**src/rtl/barramento_snooping.sv**
```systemverilog
// Shared snooping-bus controller for NPROC MSI caches: round-robin arbitration,
// message broadcast, snoop-reply collection and owner-or-memory data sourcing.
module barramento_snooping #(
    parameter int unsigned NPROC   = 3,
    parameter int unsigned ADDR_W  = 4,
    parameter int unsigned DATA_W  = 8,
    parameter int unsigned MEM_LAT = 2
) (
    input  logic                    clock,
    input  logic                    resetn,
    input  logic [NPROC-1:0]        req,
    input  logic [2*NPROC-1:0]      msg_in,
    input  logic [ADDR_W*NPROC-1:0] addr_in,
    input  logic [NPROC-1:0]        snoop_wb,
    input  logic [NPROC-1:0]        snoop_abort,
    input  logic [DATA_W*NPROC-1:0] snoop_data,
    input  logic [DATA_W-1:0]       mem_rdata,
    output logic [NPROC-1:0]        gnt,
    output logic                    bus_valid,
    output logic [1:0]              bus_msg,
    output logic [ADDR_W-1:0]       bus_addr,
    output logic [NPROC-1:0]        bus_src,
    output logic                    mem_rd,
    output logic                    mem_wr,
    output logic [ADDR_W-1:0]       mem_addr,
    output logic [DATA_W-1:0]       mem_wdata,
    output logic                    resp_valid,
    output logic [DATA_W-1:0]       resp_data,
    output logic [NPROC-1:0]        resp_dst,
    output logic                    busy
);
    localparam int unsigned PW = (NPROC > 1) ? $clog2(NPROC) : 1;
    localparam int unsigned CW = (MEM_LAT > 1) ? $clog2(MEM_LAT) : 1;
    localparam logic [1:0] MSG_INV  = 2'b00;
    localparam logic [1:0] MSG_NONE = 2'b11;

    typedef enum logic [2:0] {OCIOSO, DIFUNDE, ESCUTA, GRAVA, LE, RESPONDE} state_t;

    state_t            state, state_d;
    logic [PW-1:0]     ptr, ptr_d;
    logic [CW-1:0]     cnt, cnt_d;
    logic [1:0]        msg_q, msg_d;
    logic [ADDR_W-1:0] addr_q, addr_d;
    logic [DATA_W-1:0] data_q, data_d;
    logic [NPROC-1:0]  gnt_d;

    logic [NPROC-1:0]  elig;
    logic              found;
    logic [PW-1:0]     win;
    int unsigned       idx;

    // Round-robin search over eligible requesters, starting at the pointer
    always_comb begin
        elig  = '0;
        found = 1'b0;
        win   = '0;
        idx   = 0;
        for (int unsigned i = 0; i < NPROC; i++) begin
            elig[i] = req[i] && (msg_in[2*i +: 2] != MSG_NONE);
        end
        for (int unsigned k = 0; k < NPROC; k++) begin
            idx = 32'(ptr) + k;
            if (idx >= NPROC) idx = idx - NPROC;
            if (!found && elig[idx]) begin
                found = 1'b1;
                win   = PW'(idx);
            end
        end
    end

    logic [NPROC-1:0]  owner_req;
    logic [DATA_W-1:0] owner_data;
    logic              taken;

    // Only abort selects an owner; a writeBack without abort is ignored
    always_comb begin
        owner_req  = snoop_abort & (snoop_wb | snoop_abort) & ~gnt;
        owner_data = '0;
        taken      = 1'b0;
        for (int unsigned i = 0; i < NPROC; i++) begin
            if (owner_req[i] && !taken) begin
                owner_data = snoop_data[i*DATA_W +: DATA_W];
                taken      = 1'b1;
            end
        end
    end

    // Next-state and latched-transaction logic
    always_comb begin
        state_d = state;
        ptr_d   = ptr;
        cnt_d   = cnt;
        msg_d   = msg_q;
        addr_d  = addr_q;
        data_d  = data_q;
        gnt_d   = gnt;
        case (state)
            OCIOSO: begin
                if (found) begin
                    state_d = DIFUNDE;
                    gnt_d   = NPROC'(1) << win;
                    msg_d   = msg_in[2*32'(win) +: 2];
                    addr_d  = addr_in[ADDR_W*32'(win) +: ADDR_W];
                    data_d  = '0;
                    ptr_d   = (win == PW'(NPROC-1)) ? '0 : PW'(win + 1'b1);
                end
            end
            DIFUNDE: state_d = (msg_q == MSG_INV) ? RESPONDE : ESCUTA;
            ESCUTA: begin
                cnt_d = CW'(MEM_LAT-1);
                if (|owner_req) begin
                    state_d = GRAVA;
                    data_d  = owner_data;
                end else begin
                    state_d = LE;
                end
            end
            GRAVA: begin
                if (cnt == '0) state_d = RESPONDE;
                else           cnt_d   = cnt - 1'b1;
            end
            LE: begin
                if (cnt == '0) begin
                    state_d = RESPONDE;
                    data_d  = mem_rdata;
                end else begin
                    cnt_d = cnt - 1'b1;
                end
            end
            RESPONDE: begin
                state_d = OCIOSO;
                gnt_d   = '0;
            end
            default: state_d = OCIOSO;
        endcase
    end

    // State, transaction latches and registered outputs decoded from the next state
    always_ff @(posedge clock or negedge resetn) begin
        if (!resetn) begin
            state      <= OCIOSO;
            ptr        <= '0;
            cnt        <= '0;
            msg_q      <= MSG_NONE;
            addr_q     <= '0;
            data_q     <= '0;
            gnt        <= '0;
            bus_src    <= '0;
            bus_valid  <= 1'b0;
            bus_msg    <= MSG_NONE;
            bus_addr   <= '0;
            mem_rd     <= 1'b0;
            mem_wr     <= 1'b0;
            mem_addr   <= '0;
            mem_wdata  <= '0;
            resp_valid <= 1'b0;
            resp_data  <= '0;
            resp_dst   <= '0;
            busy       <= 1'b0;
        end else begin
            state      <= state_d;
            ptr        <= ptr_d;
            cnt        <= cnt_d;
            msg_q      <= msg_d;
            addr_q     <= addr_d;
            data_q     <= data_d;
            gnt        <= gnt_d;
            bus_src    <= gnt_d;
            bus_valid  <= (state_d == DIFUNDE);
            bus_msg    <= (state_d == DIFUNDE) ? msg_d : MSG_NONE;
            bus_addr   <= (state_d == DIFUNDE) ? addr_d : '0;
            mem_rd     <= (state_d == LE);
            mem_wr     <= (state_d == GRAVA);
            mem_addr   <= (state_d == LE || state_d == GRAVA) ? addr_d : '0;
            mem_wdata  <= (state_d == GRAVA) ? data_d : '0;
            resp_valid <= (state_d == RESPONDE);
            resp_data  <= (state_d == RESPONDE) ? data_d : '0;
            resp_dst   <= (state_d == RESPONDE) ? gnt_d : '0;
            busy       <= (state_d != OCIOSO);
        end
    end
endmodule

```
**config.mk**
```make
export PLATFORM = asap7
export DESIGN_NAME = barramento_snooping
export DESIGN_NICKNAME = d
export VERILOG_FILES = /design/src/rtl/barramento_snooping.sv
export SDC_FILE = /design/constraint.sdc
export NUM_CORES = 1
export LEC_CHECK = 0
export BUFFER_PORTS_ARGS = -buffer_cell BUFx2_ASAP7_75t_R
export CAP_MARGIN = 5
export CORE_UTILIZATION = 50
export CORNER = TC
export DETAILED_ROUTE_END_ITERATION = 8
export GPL_ROUTABILITY_DRIVEN = 0
export PLACE_DENSITY = 0.79
export SKIP_LAST_GASP = 1
export SYNTH_ARGS = -nofsm -noshare
export SYNTH_HDL_FRONTEND = slang
export SYNTH_SLANG_ARGS = --single-unit
```
**constraint.sdc**
```tcl
# times in ps, capacitances in fF
create_clock -name clock -period 300 [get_ports clock]
set_input_delay 30 -clock clock [delete_from_list [all_inputs] [get_ports clock]]
set_output_delay 30 -clock clock [all_outputs]
set_load 1 [all_outputs]
```
# After elaboration in Yosys (flattened, before gate mapping)
# Cells that the tools add are included.
# op_classes
reduce_logical,19
eq_ne,13
bitwise_logic,4
n_mux,44
addsub,7
order_cmp,6
shifts,3
# op_table
cell,count
$lt A32 B3 Y1 const B,3
$mux W32,3
$mux W8,8
$pmux W8 S3,1
$mux W3,6
$mux W4,4
$mux W2,7
$eq A3 B3 Y1 const B,4
$pmux W3 S4,1
$shiftx A12 B5 Y4,1
$eq A3 B2 Y1 const B,3
$mux W1,9
$sub A3 B2 Y4 const B,2
$logic_and A1 B1 Y1,7
$and A3 B3 Y3,2
$bmux W1 S2,3
$eq A3 B1 Y1 const B,2
$ge A3 B2 Y1 const B,2
$ne A2 B2 Y1 const B,3
$pmux W3 S2,1
$shiftx A6 B4 Y2,1
$logic_not A1 Y1,4
$add A2 B1 Y3 const B,1
$add A2 B2 Y3 const B,1
other kinds (17),17
# word_totals
wordCells,114
regBits,57
in_bits,61
output_inout_bits,40

# Logic depth before layout (Yosys ltp)
# Gate-level depths: netlist of run 1.
# depth
depth_word,16
mapped_depth,9
depth_no_buf,6

# Worst setup path after synthesis of run 1
# No wires, ideal clock.
# synth_path
path_kind,reg2reg
startpoint,reg state[1]
endpoint,reg resp_dst[2]
synth_period_minus_slack_ps,282.8
setup_slack_ps,17.2
arrival_ps,264.3
t_required_ps,281.5
path_stages_with_launch,10
n_path_buf,3
setup_ps,18.5
cell_sequence,DFFASRHQNx1 > BUFx3 > INVx3 > AND4x1 > BUFx6f > AOI211x1 > AO21x1 > BUFx6f > INVx6 > AND2x4
# synth_via
elab_chain_cells,5
word_cells_on_any_way,13
classes_between,6 x eq/ne; 5 x mux; 2 x reduce/logical
# synth_lines
item,line,source
start: declaration,39,"state_t state, state_d;"
start signal: assignment,161,state <= state_d;
$eq A3 B3 Y1 / $eq A3 B2 Y1 (equally long branches),97,case (state)
$reduce_or A2 Y1 (no line),--,
$pmux W3 S4,97,
$eq A3 B3 Y1,178,resp_dst <= (state_d == RESPONDE) ? gnt_d : '0;
$mux W3 *,178,
end signal: assignment,178,
end: declaration,29,"output logic [NPROC-1:0] resp_dst,"
# Every way passes the cells marked *; elsewhere a longest branch is shown, timed or not.
# A chain may end at the register's enable or synchronous reset.

# Final worst setup path of run 1
# layout_path
startpoint,reg state[1]
endpoint,reg resp_dst[2]
# layout_via
word_cells_on_any_way,13
classes_between,6 x eq/ne; 5 x mux; 2 x reduce/logical
# layout_lines
item,line,source
$eq A3 B3 Y1 / $logic_not A3 Y1 (equally long branches),97,
$pmux W3 S2 *,97,
named net gnt_d[2],45,logic [NPROC-1:0] gnt_d;
$mux W3 *,178,
# The timed path passes the listed nets; every way through them passes the cells marked *.

==> reports/qor.csv, run 1 <==
stage;metric;value;unit
worst_setup_path;rrSetupSlack;8;ps
worst_setup_path;path_cells;BUFx3 -> NAND3x1 -> OR3x1 -> NOR3x1 -> AO31x2 -> AND2x4;
worst_setup_path;crit_path_end_kind;flop;
power_and_ir_drop;p_total;0.00102;W
clock_tree;clock-sinks;57;
run_status;status;finished, final reports clean;
synthesis;synthesis.area;46.6;um2
timing;fin_crit_sh;0.973;
synthesis;synth.top_cell.area_share;0.464;
detailed_routing;dr_wl_m3;496;um
timing;fin_skew;5.83;ps
clock_tree;htree_levels;3;
worst_setup_path;arrival;338;ps
synthesis;yosysWarnings;1;
timing;relSlewSlack;0.577;
power_and_ir_drop;cellLeakagePower;41.8;nW
clock_tree;clockRootBuffer;BUFx2;
worst_setup_path;crit_path_end;resp_dst[2];
worst_setup_path;r2r-end;resp_dst[2];
synthesis;yosysTopAreaCell;DFFASRHQNx1;
detailed_routing;num_vias;3691;
synthesis;syn_inst;333;
clock_tree;ctsResizeCount;0;
synthesis;synth-seq-cells;57;
global_route;grt_pass1_wl;1620;um
global_route;gr-usage-m3;0.190;
global_route;grt_use_m2;0.194;
place;pre_cts_ws;17.7;ps
worst_setup_path;slowest_stage;DFFASRHQNx1;
global_route;grt_max_degree;31;
global_route;gr-total-overflow;0;
global_route;use_m4;0.0396;
final_layout;drive_above_1_share;0.395;
synthesis;synth_most_common_cell;INVx1;
synthesis;ys_seq_area_frac;0.464;
worst_setup_path;ff2ff_path_depth;6;
final_layout;fin_nets;573;
timing;fmax;3430;MHz
timing;setup_slack;8.06;ps
final_layout;area_growth;30.8;%
clock_tree;numCtsBuffers;9;
place;port_buffers;97;
hold_path;hold_class;in -> reg;
floorplan;start_util;0.513;
worst_setup_path;required;346;ps
detailed_routing;route.detailed.drc;0;
detailed_routing;drt-pass1-iter-count;3;
detailed_routing;wl_m2;312;um
timing;rsz0062_at_grt;no;
synthesis;synth.distinct_cells;38;
worst_setup_path;timing.rr.start;state[1];
worst_setup_path;startpoint;state[1];
clock_tree;ctsLongestPathBuffers;2;
final_layout;final_core_util;0.670;
detailed_routing;wl_m4;137;um
global_route;grt_busiest_layer;M2;
worst_setup_path;critPathMaxFanout;13;
synthesis;ys.flop_type;DFFASRHQNx1;
synthesis;synth-async-reset-ratio;1.00;
floorplan;die_y;11.6;um
detailed_routing;via_per_inst;6.29;
global_route;grt_usage;0.0927;
synthesis;yosys-top-cells-count;INVx1 (59), DFFASRHQNx1 (57), AND3x1 (30);
detailed_routing;first_iter_violations;91;
detailed_routing;antenna_left;0;
floorplan;fp.dieW;11.6;um
power_and_ir_drop;ir_worst_vdd;4620;uV
final_layout;diodes;0;
floorplan;rows;35;
floorplan;core;90.8;um2
worst_setup_path;max_stage_delay;71;ps
timing;slew_viol_final;0;
clock_tree;cts_setup_buffers;0;
clock_tree;cts.clk_slew.worst_paths;30;ps
timing;whs;5.66;ps
timing;hold_viol;0;
worst_setup_path;critPathKind;reg -> reg;
detailed_routing;wl_per_cell;1.70;um
timing;period_minus_slack;292;ps
timing;final-setup-viol-count;0;
worst_setup_path;cp-start-kind;flop;
floorplan;dieArea;136;um2
run;maxCapViolations;0;
synthesis;avgSynthCellArea;0.140;um2
floorplan;ios;101;
synthesis;ys_top_cells_by_area;DFFASRHQNx1 (46%), AND3x1 (5.6%), INVx1 (5.5%), NOR2x1 (4.7%), AO21x1 (3.8%);
detailed_routing;wl;995;um
timing;worst_slew_pin_slew;135;ps
global_route;grt_pass1_vias;3511;
place;dpl.hpwl;781;um
timing;finalSetupTns;0;ps
clock_tree;clk_latency;62;ps
clock_tree;cts_tree;done;
power_and_ir_drop;p_per_area;16800;mW/mm2
## metrics by stage
stage | instances | instance area (um2)
2_1_floorplan | 389 | 49.0
3_3_place_gp | 556 | 58.2
3_5_place_dp | 556 | 58.2
4_1_cts | 585 | 60.7
5_1_grt | 587 | 60.9
6_report | 587 | 60.9
## cell families after synthesis
kind of cell / count (synthesis) / synth area share
AOI/OAI and AO/OA: 76 / 0.199
buffers and inverters: 83 / 0.0996
and+or+nand+nor: 115 / 0.233
xor gates and xnor gates: 1 / 0.00345
other: 1 / 0.000940
DFF: 57 / 0.464
## flip-flops by register name (all words and copies together), names as in the netlist
signal / count
state: 3
resp_dst: 3
busy: 1
resp_data: 8
bus_msg: 2
msg_q: 2
mem_addr: 4
bus_addr: 4
cnt: 1
data_q: 8
resp_valid: 1
ptr: 2
mem_rd: 1
bus_valid: 1
mem_wr: 1
addr_q: 4
bus_src: 3
mem_wdata: 8
## what timing repair did
action / 4_1_cts / 5_1_grt
hold buffers: 13 / 2
endpoints found under the hold margin: 30 / 3
endpoints found under the setup margin: 0 / 0
## layer usage
| layer | vias to the layer above | share of wire |
|---|---|---|
| M7 | - | 0 |
| M6 | 0 | 0 |
| M5 | 0 | 0.048 |
| M4 | 58 | 0.14 |
| M3 | 285 | 0.50 |
| M2 | 1934 | 0.31 |
| M1 | 1414 | - |
## placed cells by master (no fill, tap or decap), types with 9 or more instances in the layout
cell type,count
NOR2x1,25
AND2x2,11
AO21x1,20
TIEHIx1,57
DFFASRHQNx1,57
BUFx3,19
NAND2x1,9
OA21x2,9
INVx1,59
OR3x1,15
AND4x1,10
BUFx2,122
OA211x2,12
AND3x1,30
## worst max-delay path: cells and delay by family, from the launching register on
| kind | cells | cell delay [ps] |
|---|---|---|
| AOI/OAI and AO/OA | 1 | 48 |
| DFF | 1 | 71 |
| buffers and inverters | 1 | 32 |
| and+or+nand+nor | 4 | 122 |
## report_power, final
group	total [W]	switching [W]	internal (W)
clock network	0.000161	0.0000847	0.0000763
registers	0.000306	0.0000327	0.000274
logic	0.000557	0.000297	0.000260
## layout make-up
| cell class | count | area, um2 |
|---|---|---|
| clock buffer | 13 | 1.31 |
| clock inverter | 3 | 0.248 |
| fill | 474 | 30.0 |
| inverter | 63 | 2.93 |
| multi-input combinational | 192 | 20.3 |
| sequential | 57 | 21.6 |
| tap | 70 | 2.04 |
| tie | 57 | 2.49 |
| timing repair buffer | 132 | 9.97 |
## how the worst min path moves through the flow
stage	start	slack (ps)	end	depth (start not counted)
final	msg_in[3]	6	msg_q[1]	4
after global routing	msg_in[3]	0.2	msg_q[1]	4
after CTS	resetn	0.8	addr_q[1]	2
after detailed placement	addr_in[10]	56	bus_addr[2]	2
after global placement	resetn	56	addr_q[2]	1
after floorplan	resetn	3	bus_msg[0]	0
Note: power is estimated with default switching activity, not from simulation.
==> inputs of run 2 (changes only) <==
--- a/config.mk
+++ b/config.mk
@@ -12,6 +12,7 @@
 export DETAILED_ROUTE_END_ITERATION = 8
 export GPL_ROUTABILITY_DRIVEN = 0
 export PLACE_DENSITY = 0.79
+export RECOVER_POWER = 100
 export SKIP_LAST_GASP = 1
 export SYNTH_ARGS = -nofsm -noshare
 export SYNTH_HDL_FRONTEND = slang
==> constraint.sdc (replaced) <==
# times in ps, capacitances in fF
create_clock -name clock -period 300 [get_ports clock]
set_input_delay 45 -clock clock [delete_from_list [all_inputs] [get_ports clock]]
set_output_delay 45 -clock clock [all_outputs]
set_load 1 [all_outputs]
==> run 2 against run 1 <==
Against the previous run:
- combinational power shrank 1%
- die area is the same
- hold slack gained 0.99 ps
- flip-flop and latch count is the same
- final cell count shrank 2.0%
- clock power shrank 11%
- non-clock buffer count shrank 11
- critical path type unchanged
- critical path depth is the same
- routed wire length grew 0.90%
- register-to-register slack is essentially flat
==> reports/qor.csv, run 2 (synthesized netlist as in run 1, its figures left out) <==
stage;metric;value;unit
run_status;status;finished, final reports clean;
timing;fmax;3420;MHz
clock_tree;clk_latency;62;ps
clock_tree;ctsLongestPathBuffers;2;
clock_tree;clockRootBuffer;BUFx2;
floorplan;start_util;0.513;
power_and_ir_drop;p_int;0.000588;W
clock_tree;clock-sinks;57;
clock_tree;cts.clk_slew.worst_paths;32;ps
timing;slew_viol_final;0;
final_layout;final_common_cell;BUFx2;
place;dpl.hpwl;796;um
timing;fin_crit_sh;0.975;
power_and_ir_drop;swShare;0.412;
worst_setup_path;crit_path_end_kind;flop;
timing;final-setup-viol-count;0;
final_layout;fin_nets;562;
power_and_ir_drop;p_seq_frac;0.306;
detailed_routing;wl_m2;307;um
final_layout;fin_cells;575;
global_route;grt_pass1_vias;3629;
timing;fin_skew;5.86;ps
timing;hold_viol;0;
power_and_ir_drop;comb_power_share;0.550;
power_and_ir_drop;p_per_area;16700;mW/mm2
clock_tree;numCtsBuffers;9;
detailed_routing;antenna_left;0;
floorplan;dieArea;136;um2
place;place_inst;554;
detailed_routing;wl_per_cell;1.75;um
final_layout;layout_common_cells;BUFx2 (118), INVx1 (61), DFFASRHQNx1 (57), TIEHIx1 (57), AND3x1 (30);
worst_setup_path;critPathMaxFanout;13;
run;maxCapViolations;0;
floorplan;rows;35;
detailed_routing;drt-pass1-iter-count;2;
hold_path;hold_class;in -> async;
floorplan;ios;101;
global_route;gr-total-overflow;0;
place;port_buffers;97;
clock_tree;cts_tree;done;
global_route;grt_pass1_wl;1630;um
timing;relSlewSlack;0.549;
detailed_routing;top_layer;M5;
worst_setup_path;critPathKind;reg -> reg;
timing;rsz0062_at_grt;no;
power_and_ir_drop;pwr-share-clk;0.144;
global_route;grt_max_degree;35;
global_route;grt_usage;0.0937;
power_and_ir_drop;ir_worst_vdd;4800;uV
final_layout;diodes;0;
floorplan;fp.dieW;11.6;um
detailed_routing;via_per_inst;6.39;
floorplan;die_y;11.6;um
detailed_routing;first_iter_violations;82;
floorplan;core;90.8;um2
power_and_ir_drop;netSwitchingPower;0.000412;W
timing;finalSetupTns;0;ps
detailed_routing;wl_m4;130;um
clock_tree;htree_levels;3;
detailed_routing;dr_wl_m3;515;um
detailed_routing;wl;1000;um
worst_setup_path;required;344;ps
power_and_ir_drop;cellLeakagePower;40.4;nW
final_layout;area_growth;28.4;%
worst_setup_path;cp-start-kind;flop;
detailed_routing;num_vias;3676;
worst_setup_path;arrival;337;ps
final_layout;reg_top3;data_q x8, mem_wdata x8, resp_data x8;
final_layout;drive_above_1_share;0.376;
timing;period_minus_slack;292;ps
detailed_routing;route.detailed.drc;0;
timing;worst_slew_pin_slew;144;ps
[run 2: power by group through the flow]
stage                     Sequential [W]  Combinational, W  Clock, W
after global placement          0.000312          0.000547         0
after floorplan                 0.000308          0.000437         0
after global routing            0.000310          0.000575  0.000154
after CTS                       0.000308          0.000557  0.000145
final                           0.000307          0.000550  0.000144
after detailed placement        0.000314          0.000555         0
[run 2: what timing repair did]
item                                    CTS  global route
hold endpoints to repair                 22             2
hold buffers                              4             2
endpoints found under the setup margin    0             1
resized for setup                         0             1
setup buffers                             0             0
[run 2: routing by layer]
metal | GRT usage | vias to the layer above
M5 | 0.0404 | 0
M2 | 0.186 | 1921
M4 | 0.0287 | 59
M1 | - | 1391
M6 | 0 | 0
M7 | 0 | -
M3 | 0.202 | 305
[run 2: final timing paths]
kind | startpoint | depth (start not counted) | slack (ps) | end
max in group asynchronous | resetn | 3 | 167 | mem_wdata[6]
worst min-delay path | resetn | 2 | 7 | addr_q[2]
worst max register to register | state[2] | 6 | 8 | resp_dst[0]
min in group clock | msg_in[1] | 3 | 9 | msg_q[1]
worst max-delay path | state[2] | 6 | 8 | resp_dst[0]
worst min register to register | data_q[7] | 2 | 77 | mem_wdata[7]
[run 2: cell type report]
type | instances | area (um2)
multi-input cells | 192 | 20.3
flip-flops and latches | 57 | 21.6
inverters | 63 | 2.89
clock inverters | 4 | 0.321
fillers | 493 | 31.1
tie cells | 57 | 2.49
clock buffers | 11 | 1.04
well taps | 70 | 2.04
repair buffers | 121 | 9.11
[run 2: through the flow]
| stage | setup slack, ps | cell area (um2) | hold slack (ps) | util | total power (W) |
|---|---|---|---|---|---|
| finish | 7.53 | 59.8 | 6.65 | 0.658 | 0.00100 |
| CTS | 7.38 | 59.9 | 0.0430 | 0.659 | 0.00101 |
| global route | 2.60 | 59.8 | 2.68 | 0.658 | 0.00104 |
| global placement | 22.4 | 58.2 | 65.3 | 0.641 | 0.000859 |
| floorplan | 17.2 | 49.0 | 18.3 | - | 0.000745 |
| detailed placement | 16.5 | 58.2 | 65.8 | 0.641 | 0.000869 |
[run 2: critical path, cell delays in order, from the launching register on]
cell	delay [ps]
DFFASRHQNx1	76
BUFx2	35
NAND3x1	23
AO21x1	34
BUFx2	44
AO32x1	38
AND2x4	21
==> inputs of run 3 (changes only) <==
--- a/config.mk
+++ b/config.mk
@@ -11,8 +11,8 @@
 export CORNER = TC
 export DETAILED_ROUTE_END_ITERATION = 8
 export GPL_ROUTABILITY_DRIVEN = 0
+export GPL_TIMING_DRIVEN = 0
 export PLACE_DENSITY = 0.79
-export RECOVER_POWER = 100
 export SKIP_LAST_GASP = 1
 export SYNTH_ARGS = -nofsm -noshare
 export SYNTH_HDL_FRONTEND = slang
==> run 3 against run 2 <==
Against the previous run:
- sequential power about the same
- critical path depth grew 1
- global-route usage about the same
- die area unchanged
- utilization rose by 1.1 points
- flip-flop and latch count unchanged
- hold slack lost 1.9 ps
- clock power rose by 3%
- count of clock-buffer cells in the layout grew 1
- critical endpoint unchanged
- largest cell class unchanged
- cell area increased by 1.7%
==> reports/qor.csv, run 3 (synthesized netlist as in run 1, its figures left out) <==
stage;metric;value;unit
final_layout;reg_top3;data_q x8, mem_wdata x8, resp_data x8;
worst_setup_path;rrSetupSlack;7;ps
timing;fin_crit_sh;0.977;
clock_tree;clockRootBuffer;BUFx2;
timing;final-setup-viol-count;0;
floorplan;start_util;0.513;
clock_tree;cts_tree;done;
clock_tree;htree_levels;3;
clock_tree;ctsLongestPathBuffers;2;
timing;hold_viol;0;
timing;finalSetupTns;0;ps
detailed_routing;route.detailed.drc;0;
worst_setup_path;path_cells;AO222x2 -> OR4x1 -> AND4x1 -> AO21x1 -> BUFx6f -> INVx6 -> AND2x4;
place;place_inst;555;
timing;whs;4.72;ps
power_and_ir_drop;p_per_area;17100;mW/mm2
run_status;status;finished, final reports clean;
power_and_ir_drop;ir_worst_vdd;4480;uV
detailed_routing;first_iter_violations;36;
detailed_routing;via_per_inst;6.39;
timing;period_minus_slack;293;ps
floorplan;die_y;11.6;um
hold_path;whs_path_depth;3;
detailed_routing;antenna_left;0;
detailed_routing;num_vias;3731;
global_route;grt_max_degree;58;
final_layout;fin_cells;584;
clock_tree;clk_latency;61;ps
place;port_buffers;96;
timing;fmax;3410;MHz
timing;relSlewSlack;0.193;
floorplan;ios;101;
timing;worst_slew_pin_slew;258;ps
hold_path;hold_end;bus_msg[1];
detailed_routing;wl_m4;112;um
final_layout;diodes;0;
clock_tree;clock-sinks;57;
final_layout;drive_above_1_share;0.393;
final_layout;layout_common_cells;BUFx2 (121), INVx1 (59), DFFASRHQNx1 (57), TIEHIx1 (57), AND3x1 (30);
worst_setup_path;critPathKind;reg -> reg;
final_layout;final_cell_area;60.8;um2
hold_path;hold_class;in -> reg;
worst_setup_path;cp-start-kind;flop;
clock_tree;cts.clk_slew.worst_paths;30;ps
final_layout;area_growth;30.6;%
final_layout;fin_nets;570;
floorplan;dieArea;136;um2
worst_setup_path;arrival;338;ps
detailed_routing;dr_wl_m3;503;um
floorplan;rows;35;
place;dpl.hpwl;782;um
timing;slew_viol_final;0;
floorplan;fp.dieW;11.6;um
detailed_routing;wl;1020;um
worst_setup_path;cp_num_buf_inv;2;
hold_path;hold_path_startpoint;msg_in[5];
global_route;grt_usage;0.0939;
detailed_routing;drt-pass1-iter-count;2;
final_layout;final_common_cell;BUFx2;
worst_setup_path;slowest_stage;DFFASRHQNx1;
detailed_routing;top_layer;M5;
final_layout;fillerInstances;496;
worst_setup_path;cp.depth;7;
worst_setup_path;max_stage_delay;74;ps
worst_setup_path;crit_family;compound AO/OA/AOI/OAI gates;
place;place_area;58.0;um2
detailed_routing;wl_m2;347;um
power_and_ir_drop;cellLeakagePower;42.2;nW
run;maxCapViolations;0;
worst_setup_path;timing.rr.start;bus_src[2];
worst_setup_path;crit_path_end_kind;flop;
detailed_routing;wl_per_cell;1.74;um
worst_setup_path;required;345;ps
global_route;grt_pass1_wl;1660;um
floorplan;core;90.8;um2
global_route;gr-total-overflow;0;
timing;rsz0062_at_grt;no;
worst_setup_path;ff2ff_path_depth;7;
timing;fin_skew;5.60;ps
worst_setup_path;critPathMaxFanout;9;
clock_tree;numCtsBuffers;9;
global_route;grt_pass1_vias;3622;
worst_setup_path;r2r-end;resp_dst[0];
## run 3: cell types whose count changed in the layout (fill, tap and decap cells not counted), sizes merged
cell  delta
BUF      +9
## run 3: worst max-delay path by stage
stage | from | to | slack (ps)
floorplan | state[1] | resp_dst[2] | 17
global placement | snoop_abort[0] | mem_wdata[6] | -8
detailed placement | snoop_abort[0] | mem_wdata[2] | -8
CTS | bus_src[2] | resp_dst[0] | 1
global route | bus_src[2] | resp_dst[0] | 0.6
finish | bus_src[2] | resp_dst[0] | 7
## run 3: where the power goes
part,switching [W],internal [W],total (W)
Clock,0.0000848,0.0000636,0.000148
Sequential,0.0000334,0.000274,0.000307
Combinational,0.000307,0.000280,0.000587
Total,0.000425,0.000618,0.00104
## run 3: cell type report
cell class	count	area, um2	area share
Clock inverter	4	0.306	0.00504
Buffer	20	1.88	0.0309
Inverter	63	2.95	0.0484
Timing Repair Buffer	109	8.14	0.134
Multi-Input combinational cell	192	20.3	0.334
Tap cell	70	2.04	0.0336
Clock buffer	12	1.11	0.0182
Sequential cell	57	21.6	0.355
Tie cell	57	2.49	0.0410
## run 3: worst register-to-register path, stage delays in order (launching register included)
cell	delay, ps
DFFASRHQNx1	74
AO222x2	54
OR4x1	39
AND4x1	23
AO21x1	28
BUFx6f	25
INVx6	17
AND2x4	19
## run 3: timing repair
action | 4_1_cts | 5_1_grt
pin swaps | 3 | 2
endpoints found under the hold margin | 3 | 1
hold buffers | 3 | 1
gates resized for setup | 4 | 6
setup endpoints to repair | 28 | 9
setup buffers | 6 | 3
## run 3: through the flow
step	util	total power [W]	setup slack [ps]
2_1_floorplan	-	0.000745	17.2
3_3_place_gp	0.639	0.000857	-7.54
3_5_place_dp	0.639	0.000865	-8.07
4_1_cts	0.664	0.00103	1.35
5_1_grt	0.669	0.00108	0.641
6_report	0.669	0.00104	6.79
## run 3: layer usage
layer / vias to the layer above / global-route usage
M1: 1408 / -
M2: 1978 / 0.201
M3: 284 / 0.191
M4: 61 / 0.0296
M5: 0 / 0.0389
M6: 0 / 0
M7: - / 0
